### src/rtl/jk_bank_sequencer.sv
// Command sequencer for a bank of JK master-slave flip-flops: drives J/K for one
// cycle per step, lets the slave settle, then verifies Q feedback.
//
//   state  | meaning
//   IDLE   | ready for a command, j=k=0
//   DRIVE  | j/k asserted for one cycle, snapshot q_fb and expected value
//   SETTLE | j=k=0 for SETTLE_CYC cycles while the slave updates
//   CHECK  | compare q_fb with expected, pulse done/err or start next step
module jk_bank_sequencer #(
  parameter int WIDTH      = 4,
  parameter int CW         = 8,
  parameter int SETTLE_CYC = 1
) (
  input  logic             clk,
  input  logic             rst,
  input  logic             cmd_valid,
  output logic             cmd_ready,
  input  logic [2:0]       cmd_op,
  input  logic [WIDTH-1:0] cmd_data,
  input  logic [CW-1:0]    cmd_count,
  output logic [WIDTH-1:0] j,
  output logic [WIDTH-1:0] k,
  input  logic [WIDTH-1:0] q_fb,
  output logic             busy,
  output logic             done,
  output logic             err,
  output logic [WIDTH-1:0] result
);

  localparam logic [2:0] OP_NOP  = 3'd0;
  localparam logic [2:0] OP_SET  = 3'd1;
  localparam logic [2:0] OP_CLR  = 3'd2;
  localparam logic [2:0] OP_TGL  = 3'd3;
  localparam logic [2:0] OP_LOAD = 3'd4;
  localparam logic [2:0] OP_INC  = 3'd5;
  localparam logic [2:0] OP_DEC  = 3'd6;
  localparam logic [2:0] OP_RSV  = 3'd7;

  localparam int SW = (SETTLE_CYC > 1) ? $clog2(SETTLE_CYC) : 1;
  localparam logic [SW-1:0] SETTLE_LOAD = SW'(SETTLE_CYC - 1);

  typedef enum logic [1:0] {IDLE, DRIVE, SETTLE, CHECK} state_t;

  state_t           state, state_nxt;
  logic [2:0]       op_r;
  logic [WIDTH-1:0] data_r;
  logic [CW-1:0]    steps_r;
  logic             verify_r;
  logic [WIDTH-1:0] expected_r;
  logic [SW-1:0]    settle_cnt;

  logic             accept;
  logic             step_op_in;
  logic             nodrive_in;
  logic             match;
  logic             last_step;
  logic [WIDTH-1:0] inc_m, dec_m;
  logic [WIDTH-1:0] drive_j, drive_k, exp_next;

  assign accept     = cmd_valid & cmd_ready;
  assign step_op_in = (cmd_op == OP_INC) || (cmd_op == OP_DEC);
  assign nodrive_in = (cmd_op == OP_NOP) || (cmd_op == OP_RSV) ||
                      (step_op_in && (cmd_count == '0));
  assign match      = (q_fb == expected_r);
  assign last_step  = (steps_r <= CW'(1));

  // Toggle masks: a bit flips when every lower bit is 1 (INC) or 0 (DEC).
  always_comb begin : p_mask
    logic run_i, run_d;
    inc_m = '0;
    dec_m = '0;
    run_i = 1'b1;
    run_d = 1'b1;
    for (int i = 0; i < WIDTH; i++) begin
      inc_m[i] = run_i;
      dec_m[i] = run_d;
      run_i    = run_i & q_fb[i];
      run_d    = run_d & ~q_fb[i];
    end
  end

  always_comb begin
    drive_j  = '0;
    drive_k  = '0;
    exp_next = q_fb;
    case (op_r)
      OP_SET:  begin drive_j = data_r; exp_next = q_fb | data_r; end
      OP_CLR:  begin drive_k = data_r; exp_next = q_fb & ~data_r; end
      OP_TGL:  begin drive_j = data_r; drive_k = data_r; exp_next = q_fb ^ data_r; end
      OP_LOAD: begin drive_j = data_r; drive_k = ~data_r; exp_next = data_r; end
      OP_INC:  begin drive_j = inc_m; drive_k = inc_m; exp_next = q_fb + WIDTH'(1); end
      OP_DEC:  begin drive_j = dec_m; drive_k = dec_m; exp_next = q_fb - WIDTH'(1); end
      default: ;
    endcase
  end

  always_ff @(posedge clk or posedge rst) begin
    if (rst) state <= IDLE;
    else     state <= state_nxt;
  end

  always_comb begin
    state_nxt = state;
    case (state)
      IDLE:    if (accept) state_nxt = nodrive_in ? CHECK : DRIVE;
      DRIVE:   state_nxt = SETTLE;
      SETTLE:  if (settle_cnt == '0) state_nxt = CHECK;
      CHECK:   state_nxt = (verify_r && match && !last_step) ? DRIVE : IDLE;
      default: state_nxt = IDLE;
    endcase
  end

  always_comb begin
    cmd_ready = (state == IDLE);
    busy      = (state != IDLE);
    j         = '0;
    k         = '0;
    done      = 1'b0;
    err       = 1'b0;
    if (state == DRIVE) begin
      j = drive_j;
      k = drive_k;
    end
    if (state == CHECK) begin
      done = verify_r ? (match && last_step) : (op_r != OP_RSV);
      err  = verify_r ? !match : (op_r == OP_RSV);
    end
  end

  always_ff @(posedge clk or posedge rst) begin
    if (rst) begin
      op_r       <= OP_NOP;
      data_r     <= '0;
      steps_r    <= '0;
      verify_r   <= 1'b0;
      expected_r <= '0;
      settle_cnt <= '0;
      result     <= '0;
    end else begin
      if (accept) begin
        op_r     <= cmd_op;
        data_r   <= cmd_data;
        steps_r  <= step_op_in ? cmd_count : CW'(1);
        verify_r <= !nodrive_in;
      end
      if (state == DRIVE) begin
        expected_r <= exp_next;
        settle_cnt <= SETTLE_LOAD;
      end else if ((state == SETTLE) && (settle_cnt != '0)) begin
        settle_cnt <= settle_cnt - 1'b1;
      end
      if (state == CHECK) begin
        result <= q_fb;
        if (verify_r && match && !last_step) steps_r <= steps_r - 1'b1;
      end
    end
  end

endmodule

### config.mk
export PLATFORM = asap7
export DESIGN_NAME = jk_bank_sequencer
export DESIGN_NICKNAME = d
export VERILOG_FILES = /design/src/rtl/jk_bank_sequencer.sv
export SDC_FILE = /design/constraint.sdc
export NUM_CORES = 1
export LEC_CHECK = 0
export BUFFER_PORTS_ARGS = -buffer_cell BUFx4_ASAP7_75t_R
export CAP_MARGIN = 0
export CORE_MARGIN = 1.5
export CORE_UTILIZATION = 44
export CORNER = BC
export CTS_CLUSTER_DIAMETER = 10
export DETAILED_ROUTE_END_ITERATION = 10
export PLACE_DENSITY = 0.66
export SYNTH_ARGS = -nofsm -noshare
export SYNTH_HDL_FRONTEND = slang
export SYNTH_SLANG_ARGS = --single-unit
### constraint.sdc
# times in ps, capacitances in fF
create_clock -name clk -period 240 [get_ports clk]
set_input_delay 36 -clock clk [delete_from_list [all_inputs] [get_ports clk]]
set_output_delay 36 -clock clk [all_outputs]
set_load 5 [all_outputs]
==> impl_metrics.sql, run 1 <==
INSERT INTO impl_metrics (metric_group, metric, value, unit) VALUES
('critical_path', 'cp-end-kind', 'output pin', ''),
('placement', 'place_hpwl', '547', 'microns'),
('placement', 'placement.io_buffers', '37', ''),
('clock_network', 'clkTransAtPathRegs', '40', 'ps'),
('cells_and_area', 'final-seq-area', '10.2', 'sq um'),
('routing', 'drt_wl_total', '737', 'microns'),
('cells_and_area', 'drive_above_1_share', '0.421', ''),
('sta', 'min_period_over_period', '1.02', ''),
('die', 'die_w', '11.6', 'microns'),
('cells_and_area', 'area.growth.synth_to_final', '27.2', '%'),
('min_path', 'worstHoldPathCells', '2', ''),
('sta', 'slew_violations', '0', ''),
('min_path', 'hold_path.class', 'in2reg', ''),
('min_path', 'worstHoldEndpoint', 'steps_r[7]', ''),
('synthesis', 'async_reset_ff_frac', '1.00', ''),
('die', 'chipHeight', '11.6', 'microns'),
('sta', 'timing.max_slew.rel_slack', '0.664', ''),
('die', 'floorplan.core_area', '71.4', 'sq um'),
('critical_path', 'critPathLaunchType', 'register', ''),
('synthesis', 'synth_seq_cells', '27', ''),
('run_status', 'status', 'finished with violations', ''),
('pwr', 'power.ir.vdd_worst', '0.00695', 'V'),
('synthesis', 'synth_top_cell_by_area', 'DFFASRHQNx1', ''),
('cells_and_area', 'mostFrequentLayoutCells', '28 x INVx1, 27 x DFFASRHQNx1, 27 x TIEHIx1, 27 x BUFx4', ''),
('clock_network', 'cts.htree.levels', '1', ''),
('pwr', 'report.power.total', '1.51', 'mW'),
('min_path', 'timing.hold.worst.start', 'cmd_count[7]', ''),
('clock_network', 'cts_buffer_depth', '2', ''),
('global_routing', 'wire_length_of_the_first_global_routing_pass', '1.21', 'mm'),
('critical_path', 'critical_path.reg2reg.startpoint', 'expected_r[3]', ''),
('critical_path', 'setup.reg_to_reg.worst_slack', '29', 'ps'),
('synthesis', 'post_synth_instance_area', '32.3', 'sq um'),
('cells_and_area', 'finalNetCount', '358', ''),
('clock_network', 'postCtsHoldBufs', '0', ''),
('critical_path', 'slowest_delay', '61', 'ps'),
('sta', 'worst-slew-pin-transition', '108', 'ps'),
('placement', 'final_replace_weighted_congestion', '0.546', ''),
('pwr', 'static-leakage-power', '24.5', 'nW'),
('routing', 'detailroute.wirelength.m3', '359', 'microns'),
('routing', 'initialDrtViolationCount', '80', ''),
('global_routing', 'global_route.overflow_total', '0', ''),
('sta', 'layout_min_cycle_time', '245', 'ps'),
('synthesis', 'netlist-cell-type-count', '40', ''),
('routing', 'm2_length', '291', 'microns'),
('synthesis', 'yosys_warnings', '1', ''),
('synthesis', 'synth.avg_cell_area', '0.126', 'sq um'),
('cells_and_area', 'design_area', '41.1', 'sq um'),
('clock_network', 'ctsRootBufferMaster', 'BUFx2', ''),
('pwr', 'clockPowerShare', '0.052', ''),
('pwr', 'power_report.internal_total', '0.861', 'mW'),
('cells_and_area', 'antenna-diode-count', '0', ''),
('die', 'ios', '38', ''),
('die', 'fp-row-count', '31', ''),
('pwr', 'power.share.combinational', '0.708', ''),
('placement', 'place_area', '38.4', 'sq um'),
('routing', 'drcViolationCount', '0', ''),
('routing', 'routed-wl-m4', '67', 'microns'),
('synthesis', 'ys_seq_area_frac', '0.317', ''),
('routing', 'post_drt_via_cell_ratio', '6.62', ''),
('global_routing', 'grt_max_degree', '20', ''),
('routing', 'drt_pre_antenna_iters', '3', ''),
('critical_path', 'worst_r2r_path_depth', '6', ''),
('routing', 'avgRoutedWirePerCell', '1.86', 'microns'),
('run_status', 'violations', 'setup timing', ''),
('sta', 'setup_viol', '5', ''),
('pwr', 'seq_power_share', '0.240', ''),
('pwr', 'power.net_switching', '0.648', 'mW'),
('die', 'start_util', '0.453', ''),
('clock_network', 'worst_skew_pair.late_latency', '41', 'ps'),
('sta', 'setup_ws', '-4.68', 'ps'),
('critical_path', 'critical_path.slowest_cell', 'DFFASRHQNx1', '');
Yosys cell counts (2+ instances only):
cell type and n:
INVx1 30, DFFASRHQNx1 27, AO21x1 26, OA21x2 22, AND3x1 17, BUFx2 15, OR3x1 15, AND2x2 11
NAND2x1 10, NOR2x1 9, OR2x2 7, AOI21x1 6, OA211x2 6, AO32x1 5, XOR2x2 5, AO221x1 4
BUFx6f 4, NAND3x1 4, OR4x1 4, OR5x1 3, XNOR2x1 3, XNOR2x2 3, AND4x1 2, OAI21x1 2
worst max path at each step:
stage             from  endpoint  slack, ps  cells after the start
6_report       op_r[1]      k[0]         -5                      5
5_1_grt        op_r[0]      j[3]        -11                      7
4_1_cts        op_r[1]      k[0]         -8                      5
3_5_place_dp   q_fb[0]      j[3]         26                      7
3_3_place_gp   q_fb[0]      j[3]         27                      7
2_1_floorplan  op_r[2]      k[3]         44                      6
state kept, by name (all words and copies together) (netlist names):
register	count
state	2
result	4
op_r	3
steps_r	8
expected_r	4
verify_r	1
settle_cnt	1
data_r	4
layout make-up:
type,instances,area share
clock buffer,3,0.00532
clock inverter,1,0.00213
inverter,30,0.0326
multi-input combinational,179,0.468
sequential,27,0.249
tap,62,0.0440
tie,27,0.0287
timing repair buffer,68,0.170
per-layer routing:
metal | GRT usage | up-vias
M7 | 0 | -
M6 | 0 | 0
M5 | 0.0149 | 0
M4 | 0.0160 | 21
M3 | 0.138 | 154
M2 | 0.158 | 1434
M1 | - | 1020
power groups by stage:
stage / sequential (mW) / clock (mW) / combinational, mW
CTS: 0.362 / 0.0793 / 1.06
global route: 0.369 / 0.0836 / 1.11
detailed placement: 0.382 / 0 / 0.933
global placement: 0.382 / 0 / 0.930
floorplan: 0.352 / 0 / 0.805
finish: 0.362 / 0.0781 / 1.07
logic make-up after synthesis:
group                  count (synthesis)  synth area share
flip-flops                            27             0.317
buffers and inverters                 49            0.0925
XOR/XNOR                              12            0.0613
other                                  1           0.00135
AO/OA/AOI/OAI                         77             0.257
AND/OR/NAND/NOR                       90             0.271
critical path: cells and delay by family, from the launching register on:
family / cells / cell delay, ps
buffers and inverters: 2 / 37
AO/OA/AOI/OAI: 2 / 44
flip-flops: 1 / 61
AND/OR/NAND/NOR: 1 / 27
metrics by stage:
stage / setup WS, ps / cells / setup TNS [ps] / util / hold WS (ps)
2_1_floorplan: 44.1 / 282 / 0 / - / 35.6
3_3_place_gp: 27.5 / 373 / 0 / 0.538 / 37.8
3_5_place_dp: 26.0 / 373 / 0 / 0.538 / 38.6
4_1_cts: -7.63 / 395 / -22.5 / 0.572 / 8.12
5_1_grt: -11.2 / 397 / -72.4 / 0.576 / 6.14
6_report: -4.68 / 397 / -16.5 / 0.576 / 8.45
repair_timing:
item / CTS / global route
cloned: 2 / 0
resized for setup: 23 / 3
endpoints found under the setup margin: 10 / 10
setup buffers: 16 / 2
pin swaps: 8 / 6
Power figures use the tool's default switching activity.
==> run 2: changes to the inputs <==
- CTS_CLUSTER_DIAMETER: 10 -> unset
- SKIP_LAST_GASP: unset -> 1
==> run 2 against run 1 <==
Against the previous run: the run still ends with setup timing unresolved; sequential power about the same; critical endpoint unchanged; final cell count unchanged; final area decreased by 0.14%; register-to-register slack about the same; global-route usage about the same; combinational power about the same.
==> impl_metrics.sql, run 2 (same netlist as run 1, synthesis figures left out) <==
INSERT INTO impl_metrics (metric_group, metric, value, unit) VALUES
('run_status', 'status', 'finished with violations', ''),
('run_status', 'violations', 'setup timing', ''),
('critical_path', 'timing.critical_path.max_delay_family', 'flip-flops', ''),
('critical_path', 'cp_data_required_time', '204', 'ps'),
('min_path', 'worstHoldPathCells', '2', ''),
('pwr', 'powerDensity', '36700', 'nW/um^2'),
('sta', 'fin_worst_skew', '5.54', 'ps'),
('cells_and_area', 'final-seq-area', '10.2', 'sq um'),
('cells_and_area', 'design_area', '41.0', 'sq um'),
('cells_and_area', 'final_core_utilization', '0.575', ''),
('cells_and_area', 'largest_register_ffs', '8', ''),
('die', 'fp-row-count', '31', ''),
('global_routing', 'track_usage', '0.0674', ''),
('cells_and_area', 'drive_above_1_share', '0.421', ''),
('critical_path', 'path_depth', '5', ''),
('clock_network', 'worst_skew_pair.late_latency', '40', 'ps'),
('pwr', 'static-leakage-power', '24.4', 'nW'),
('cells_and_area', 'final.fill_count', '411', ''),
('pwr', 'power.ir.vdd_worst', '0.00693', 'V'),
('sta', 'timing.max_slew.rel_slack', '0.663', ''),
('clock_network', 'postCtsHoldBufs', '0', ''),
('critical_path', 'critical_path.slowest_cell', 'DFFASRHQNx1', ''),
('routing', 'route.vias.total', '2632', ''),
('critical_path', 'worstPathArrival', '209', 'ps'),
('cells_and_area', 'commonest_non_fill_non_tap_cell_in_the_layout', 'INVx1', ''),
('cells_and_area', 'multi_input_comb_area', '19.2', 'sq um'),
('critical_path', 'critical_path_cell_list', 'BUFx3 > OR3x1 > OA211x2 > OA21x2 > BUFx6f', ''),
('global_routing', 'wire_length_of_the_first_global_routing_pass', '1.21', 'mm'),
('routing', 'drcViolationCount', '0', ''),
('sta', 'setup_ws', '-4.75', 'ps'),
('sta', 'fmax', '4090', 'MHz'),
('clock_network', 'inserted_clock_buffers', '3', ''),
('cells_and_area', 'finalNetCount', '358', ''),
('cells_and_area', 'registers.top_by_ff_count', 'steps_r', ''),
('die', 'design.die.area', '134', 'sq um'),
('global_routing', 'grt_pass1_vias', '2527', ''),
('placement', 'place_area', '38.4', 'sq um'),
('clock_network', 'cts_buffer_depth', '2', ''),
('global_routing', 'global_route.overflow_total', '0', ''),
('clock_network', 'clkTransAtPathRegs', '40', 'ps'),
('critical_path', 'critPathLaunchType', 'register', ''),
('critical_path', 'critical_path_peak_fanout', '5', ''),
('sta', 'min_period_over_period', '1.02', ''),
('placement', 'final_replace_weighted_congestion', '0.546', ''),
('placement', 'placedCellCount', '373', ''),
('cells_and_area', 'mostFrequentLayoutCells', '28 x INVx1, 27 x DFFASRHQNx1, 27 x TIEHIx1, 27 x BUFx4', ''),
('flow_run', 'cap_violations', '0', ''),
('routing', 'remaining_antenna_violation_count_after_routing', '0', ''),
('clock_network', 'cts.htree.levels', '1', ''),
('die', 'start_util', '0.453', ''),
('sta', 'slew_violations', '0', ''),
('placement', 'place_hpwl', '547', 'microns'),
('sta', 'layout_min_cycle_time', '245', 'ps'),
('clock_network', 'cts_tree', 'built', ''),
('die', 'chipHeight', '11.6', 'microns'),
('routing', 'initialDrtViolationCount', '76', ''),
('routing', 'post_drt_via_cell_ratio', '6.63', ''),
('placement', 'placement.io_buffers', '37', ''),
('routing', 'drt_wl_total', '742', 'microns'),
('clock_network', 'numClockSinks', '27', ''),
('sta', 'setup_viol', '6', ''),
('routing', 'drt_pre_antenna_iters', '2', ''),
('routing', 'avgRoutedWirePerCell', '1.87', 'microns'),
('cells_and_area', 'area.growth.synth_to_final', '27.0', '%'),
('critical_path', 'path_buf_inv', '2', ''),
('critical_path', 'worst_r2r_path_depth', '6', ''),
('sta', 'report.final.hold_viol_count', '0', ''),
('pwr', 'report.power.total', '1.51', 'mW'),
('die', 'floorplan.core_area', '71.4', 'sq um'),
('die', 'ios', '38', ''),
('sta', 'worst-slew-pin-transition', '108', 'ps'),
('die', 'die_w', '11.6', 'microns'),
('cells_and_area', 'antenna-diode-count', '0', ''),
('critical_path', 'cp-end-kind', 'output pin', ''),
('min_path', 'hold_path.class', 'in2reg', ''),
('sta', 'setup_repair_after_global_routing_missed_its_margin', 'yes', ''),
('global_routing', 'grt_max_degree', '20', ''),
('critical_path', 'slowest_delay', '61', 'ps'),
('clock_network', 'ctsRootBufferMaster', 'BUFx2', ''),
('critical_path', 'critPathKind', 'reg2out', ''),
('cells_and_area', 'final-instance-count-excl-fill', '397', '');
run 2: cell count changes in the layout (fill, tap and decap cells not counted):
cell | previous run | this run
AND2x4 | 1 | 0
AND2x2 | 10 | 11
run 2: report_power, final:
part           internal, mW  leakage [nW]  switching (mW)  total (mW)
registers             0.281          3.12          0.0808       0.362
clock network        0.0203         0.196          0.0577      0.0780
logic                 0.558          21.1           0.509        1.07
run 2: layout make-up:
cell class,instances,share of cell area
multi-input combinational,179,0.467
sequential,27,0.249
timing repair buffer,68,0.170
tap,62,0.0440
inverter,30,0.0327
tie,27,0.0288
clock buffer,3,0.00533
clock inverter,1,0.00213
run 2: path summary, 6_finish.rpt:
path / startpoint / endpoint / slack [ps]
setup / recovery: op_r[1] / k[0] / -5
hold / removal: cmd_count[7] / steps_r[7] / 9
setup reg to reg: expected_r[3] / steps_r[6] / 28
hold reg to reg: settle_cnt / settle_cnt / 39
max in group asynchronous: rst / expected_r[0] / 157
min in group asynchronous: rst / result[3] / 18
run 2: through the flow:
step / setup WS (ps) / hold WS [ps] / TNS, ps
3_5_place_dp: 26.0 / 38.6 / 0
6_report: -4.75 / 8.62 / -17.0
5_1_grt: -11.4 / 6.14 / -72.4
4_1_cts: -7.63 / 8.12 / -25.9
2_1_floorplan: 44.1 / 35.6 / 0
3_3_place_gp: 27.5 / 37.8 / 0
run 2: routing by layer:
layer / routed length (microns) / part of all wire / GRT usage / vias up
M1: - / - / - / 1020
M2: 296 / 0.40 / 0.157 / 1445
M3: 360 / 0.49 / 0.138 / 146
M4: 65 / 0.088 / 0.0160 / 21
M5: 19 / 0.026 / 0.0149 / 0
M6: 0 / 0 / 0 / 0
M7: 0 / 0 / 0 / -
run 2: timing repair:
item | 4_1_cts | 5_1_grt
setup buffers | 16 | 2
gates resized for setup | 21 | 4
gates cloned | 2 | 0
endpoints found under the setup margin | 10 | 10
pin swaps | 8 | 6
==> run 3: changes to the inputs <==
- CTS_BUF_LIST: unset -> BUFx4_ASAP7_75t_R
- clock period: 240 -> 270 ps (I/O delays scaled with it)
==> run 3 against run 2 <==
Against the previous run: the run now ends clean; flip-flop and latch count unchanged; non-clock buffer count down 21; routed wire length down 8.8%; worst hold slack better by 6.5 ps; critical path type unchanged; critical endpoint is now k[1]; largest cell class unchanged.
==> impl_metrics.sql, run 3 (same netlist as run 1, synthesis figures left out) <==
INSERT INTO impl_metrics (metric_group, metric, value, unit) VALUES
('placement', 'final_replace_weighted_congestion', '0.540', ''),
('critical_path', 'critPathLaunchType', 'register', ''),
('cells_and_area', 'area.growth.synth_to_final', '19.7', '%'),
('critical_path', 'setup.reg_to_reg.worst_slack', '66', 'ps'),
('die', 'fp-row-count', '31', ''),
('sta', 'tns', '0', 'ps'),
('critical_path', 'slowest_delay', '45', 'ps'),
('global_routing', 'wire_length_of_the_first_global_routing_pass', '1.10', 'mm'),
('routing', 'drt_pre_antenna_iters', '4', ''),
('clock_network', 'cts.htree.levels', '1', ''),
('placement', 'placement.io_buffers', '37', ''),
('clock_network', 'inserted_clock_buffers', '3', ''),
('sta', 'timing.max_slew.rel_slack', '0.474', ''),
('sta', 'slew_violations', '0', ''),
('routing', 'post_drt_via_cell_ratio', '6.63', ''),
('die', 'start_util', '0.453', ''),
('routing', 'remaining_antenna_violation_count_after_routing', '0', ''),
('global_routing', 'track_usage', '0.0606', ''),
('sta', 'layout_min_cycle_time', '262', 'ps'),
('critical_path', 'critPathKind', 'reg2out', ''),
('pwr', 'power.ir.vdd_worst', '0.00636', 'V'),
('die', 'design.die.area', '134', 'sq um'),
('critical_path', 'timing.critical_path.max_delay_family', 'buffers and inverters', ''),
('clock_network', 'numClockSinks', '27', ''),
('cells_and_area', 'finalNetCount', '337', ''),
('die', 'ios', '38', ''),
('placement', 'place_hpwl', '523', 'microns'),
('die', 'floorplan.core_area', '71.4', 'sq um'),
('sta', 'min_period_over_period', '0.969', ''),
('critical_path', 'path_buf_inv', '3', ''),
('global_routing', 'global_route.overflow_total', '0', ''),
('critical_path', 'cp-end-kind', 'output pin', ''),
('critical_path', 'critical_path.slowest_cell', 'DFFASRHQNx1', ''),
('clock_network', 'cts_buffer_depth', '2', ''),
('routing', 'drcViolationCount', '0', ''),
('cells_and_area', 'antenna-diode-count', '0', ''),
('critical_path', 'worstPathArrival', '221', 'ps'),
('flow_run', 'cap_violations', '0', ''),
('critical_path', 'critical_path_peak_fanout', '9', ''),
('sta', 'setup_viol', '0', ''),
('clock_network', 'ctsRootBufferMaster', 'BUFx4', ''),
('die', 'die_w', '11.6', 'microns'),
('critical_path', 'cp_data_required_time', '230', 'ps'),
('clock_network', 'worst_skew_pair.late_latency', '42', 'ps'),
('die', 'chipHeight', '11.6', 'microns'),
('sta', 'fmax', '3820', 'MHz'),
('routing', 'initialDrtViolationCount', '94', ''),
('cells_and_area', 'largest_register_ffs', '8', ''),
('pwr', 'static-leakage-power', '22.1', 'nW'),
('sta', 'report.final.hold_viol_count', '0', ''),
('run_status', 'status', 'finished clean', ''),
('routing', 'avgRoutedWirePerCell', '1.80', 'microns'),
('clock_network', 'clkTransAtPathRegs', '21', 'ps'),
('routing', 'drt_wl_total', '677', 'microns'),
('sta', 'worst-slew-pin-transition', '168', 'ps'),
('sta', 'setup_repair_after_global_routing_missed_its_margin', 'no', ''),
('routing', 'route.vias.total', '2493', ''),
('global_routing', 'grt_pass1_vias', '2304', ''),
('pwr', 'powerDensity', '32000', 'nW/um^2'),
('sta', 'fin_worst_skew', '3.21', 'ps'),
('cells_and_area', 'commonest_non_fill_non_tap_cell_in_the_layout', 'BUFx4', ''),
('critical_path', 'critical_path.most_common_cell', 'AO21x1', ''),
('min_path', 'hold_path.class', 'in2reg', ''),
('critical_path', 'critical_path_cell_list', 'INVx1 > BUFx3 > AO21x1 > AO21x1 > AO21x1 > AND2x2 > BUFx4', ''),
('cells_and_area', 'drive_above_1_share', '0.366', ''),
('clock_network', 'postCtsResizedCells', '0', ''),
('cells_and_area', 'mostFrequentLayoutCells', '40 x BUFx4, 30 x INVx1, 27 x DFFASRHQNx1, 27 x TIEHIx1, 26 x AO21x1', ''),
('cells_and_area', 'registers.top_by_ff_count', 'steps_r', ''),
('cells_and_area', 'final_core_utilization', '0.542', ''),
('clock_network', 'cts_tree', 'built', ''),
('global_routing', 'grt_max_degree', '28', '');
[run 3: changes by cell type in the layout (fill, tap and decap cells not counted), moves of 3 or more]
cell	previous run	this run
BUFx2	5	0
BUFx3	26	9
BUFx4	27	40
BUFx4f	3	0
BUFx6f	10	1
[run 3: area by class of cell]
cell class | count | area [sq um]
tap | 62 | 1.81
multi-input combinational | 179 | 19.1
clock buffer | 3 | 0.306
clock inverter | 1 | 0.0875
sequential | 27 | 10.2
tie | 27 | 1.18
inverter | 30 | 1.31
fill | 402 | 32.7
timing repair buffer | 47 | 4.71
[run 3: routing by layer]
metal / routed length (microns) / global-route usage
M5: 19 / 0.0119
M4: 64 / 0.0198
M2: 278 / 0.147
M6: 0 / 0
M3: 314 / 0.116
M7: 0 / 0
[run 3: worst paths after layout]
path | startpoint | end | cells past startpoint
max in group asynchronous | rst | data_r[1] | 2
min in group asynchronous | rst | result[3] | 2
max reg2reg | expected_r[0] | steps_r[6] | 5
max | op_r[0] | k[1] | 7
min reg2reg | settle_cnt | settle_cnt | 1
min | cmd_count[7] | steps_r[7] | 2
[run 3: worst register-to-register path, stage delays in order, from the launching register on]
cell	delay, ps
DFFASRHQNx1	56
XOR2x2	32
AND5x2	32
AND5x1	39
XNOR2x1	19
AO22x2	17
[run 3: what timing repair did]
item,CTS,global route
endpoints found under the setup margin,0,2
hold buffers,0,0
setup buffers,0,2
[run 3: metrics by stage]
stage / cells / total power [mW] / cell area [sq um] / hold WS (ps) / setup WS [ps]
2_1_floorplan: 282 / 1.03 / 33.5 / 35.6 / 69.6
3_3_place_gp: 370 / 1.15 / 38.1 / 37.9 / 48.7
3_5_place_dp: 370 / 1.15 / 38.1 / 38.4 / 47.2
4_1_cts: 374 / 1.23 / 38.5 / 14.5 / 2.53
5_1_grt: 376 / 1.28 / 38.7 / 13.8 / 0.929
6_report: 376 / 1.24 / 38.7 / 15.1 / 8.29
[run 3: report_power, final]
part	switching, mW	internal [mW]	total (mW)
sequential	0.0800	0.250	0.330
combinational	0.412	0.418	0.829
clock	0.0487	0.0294	0.0781
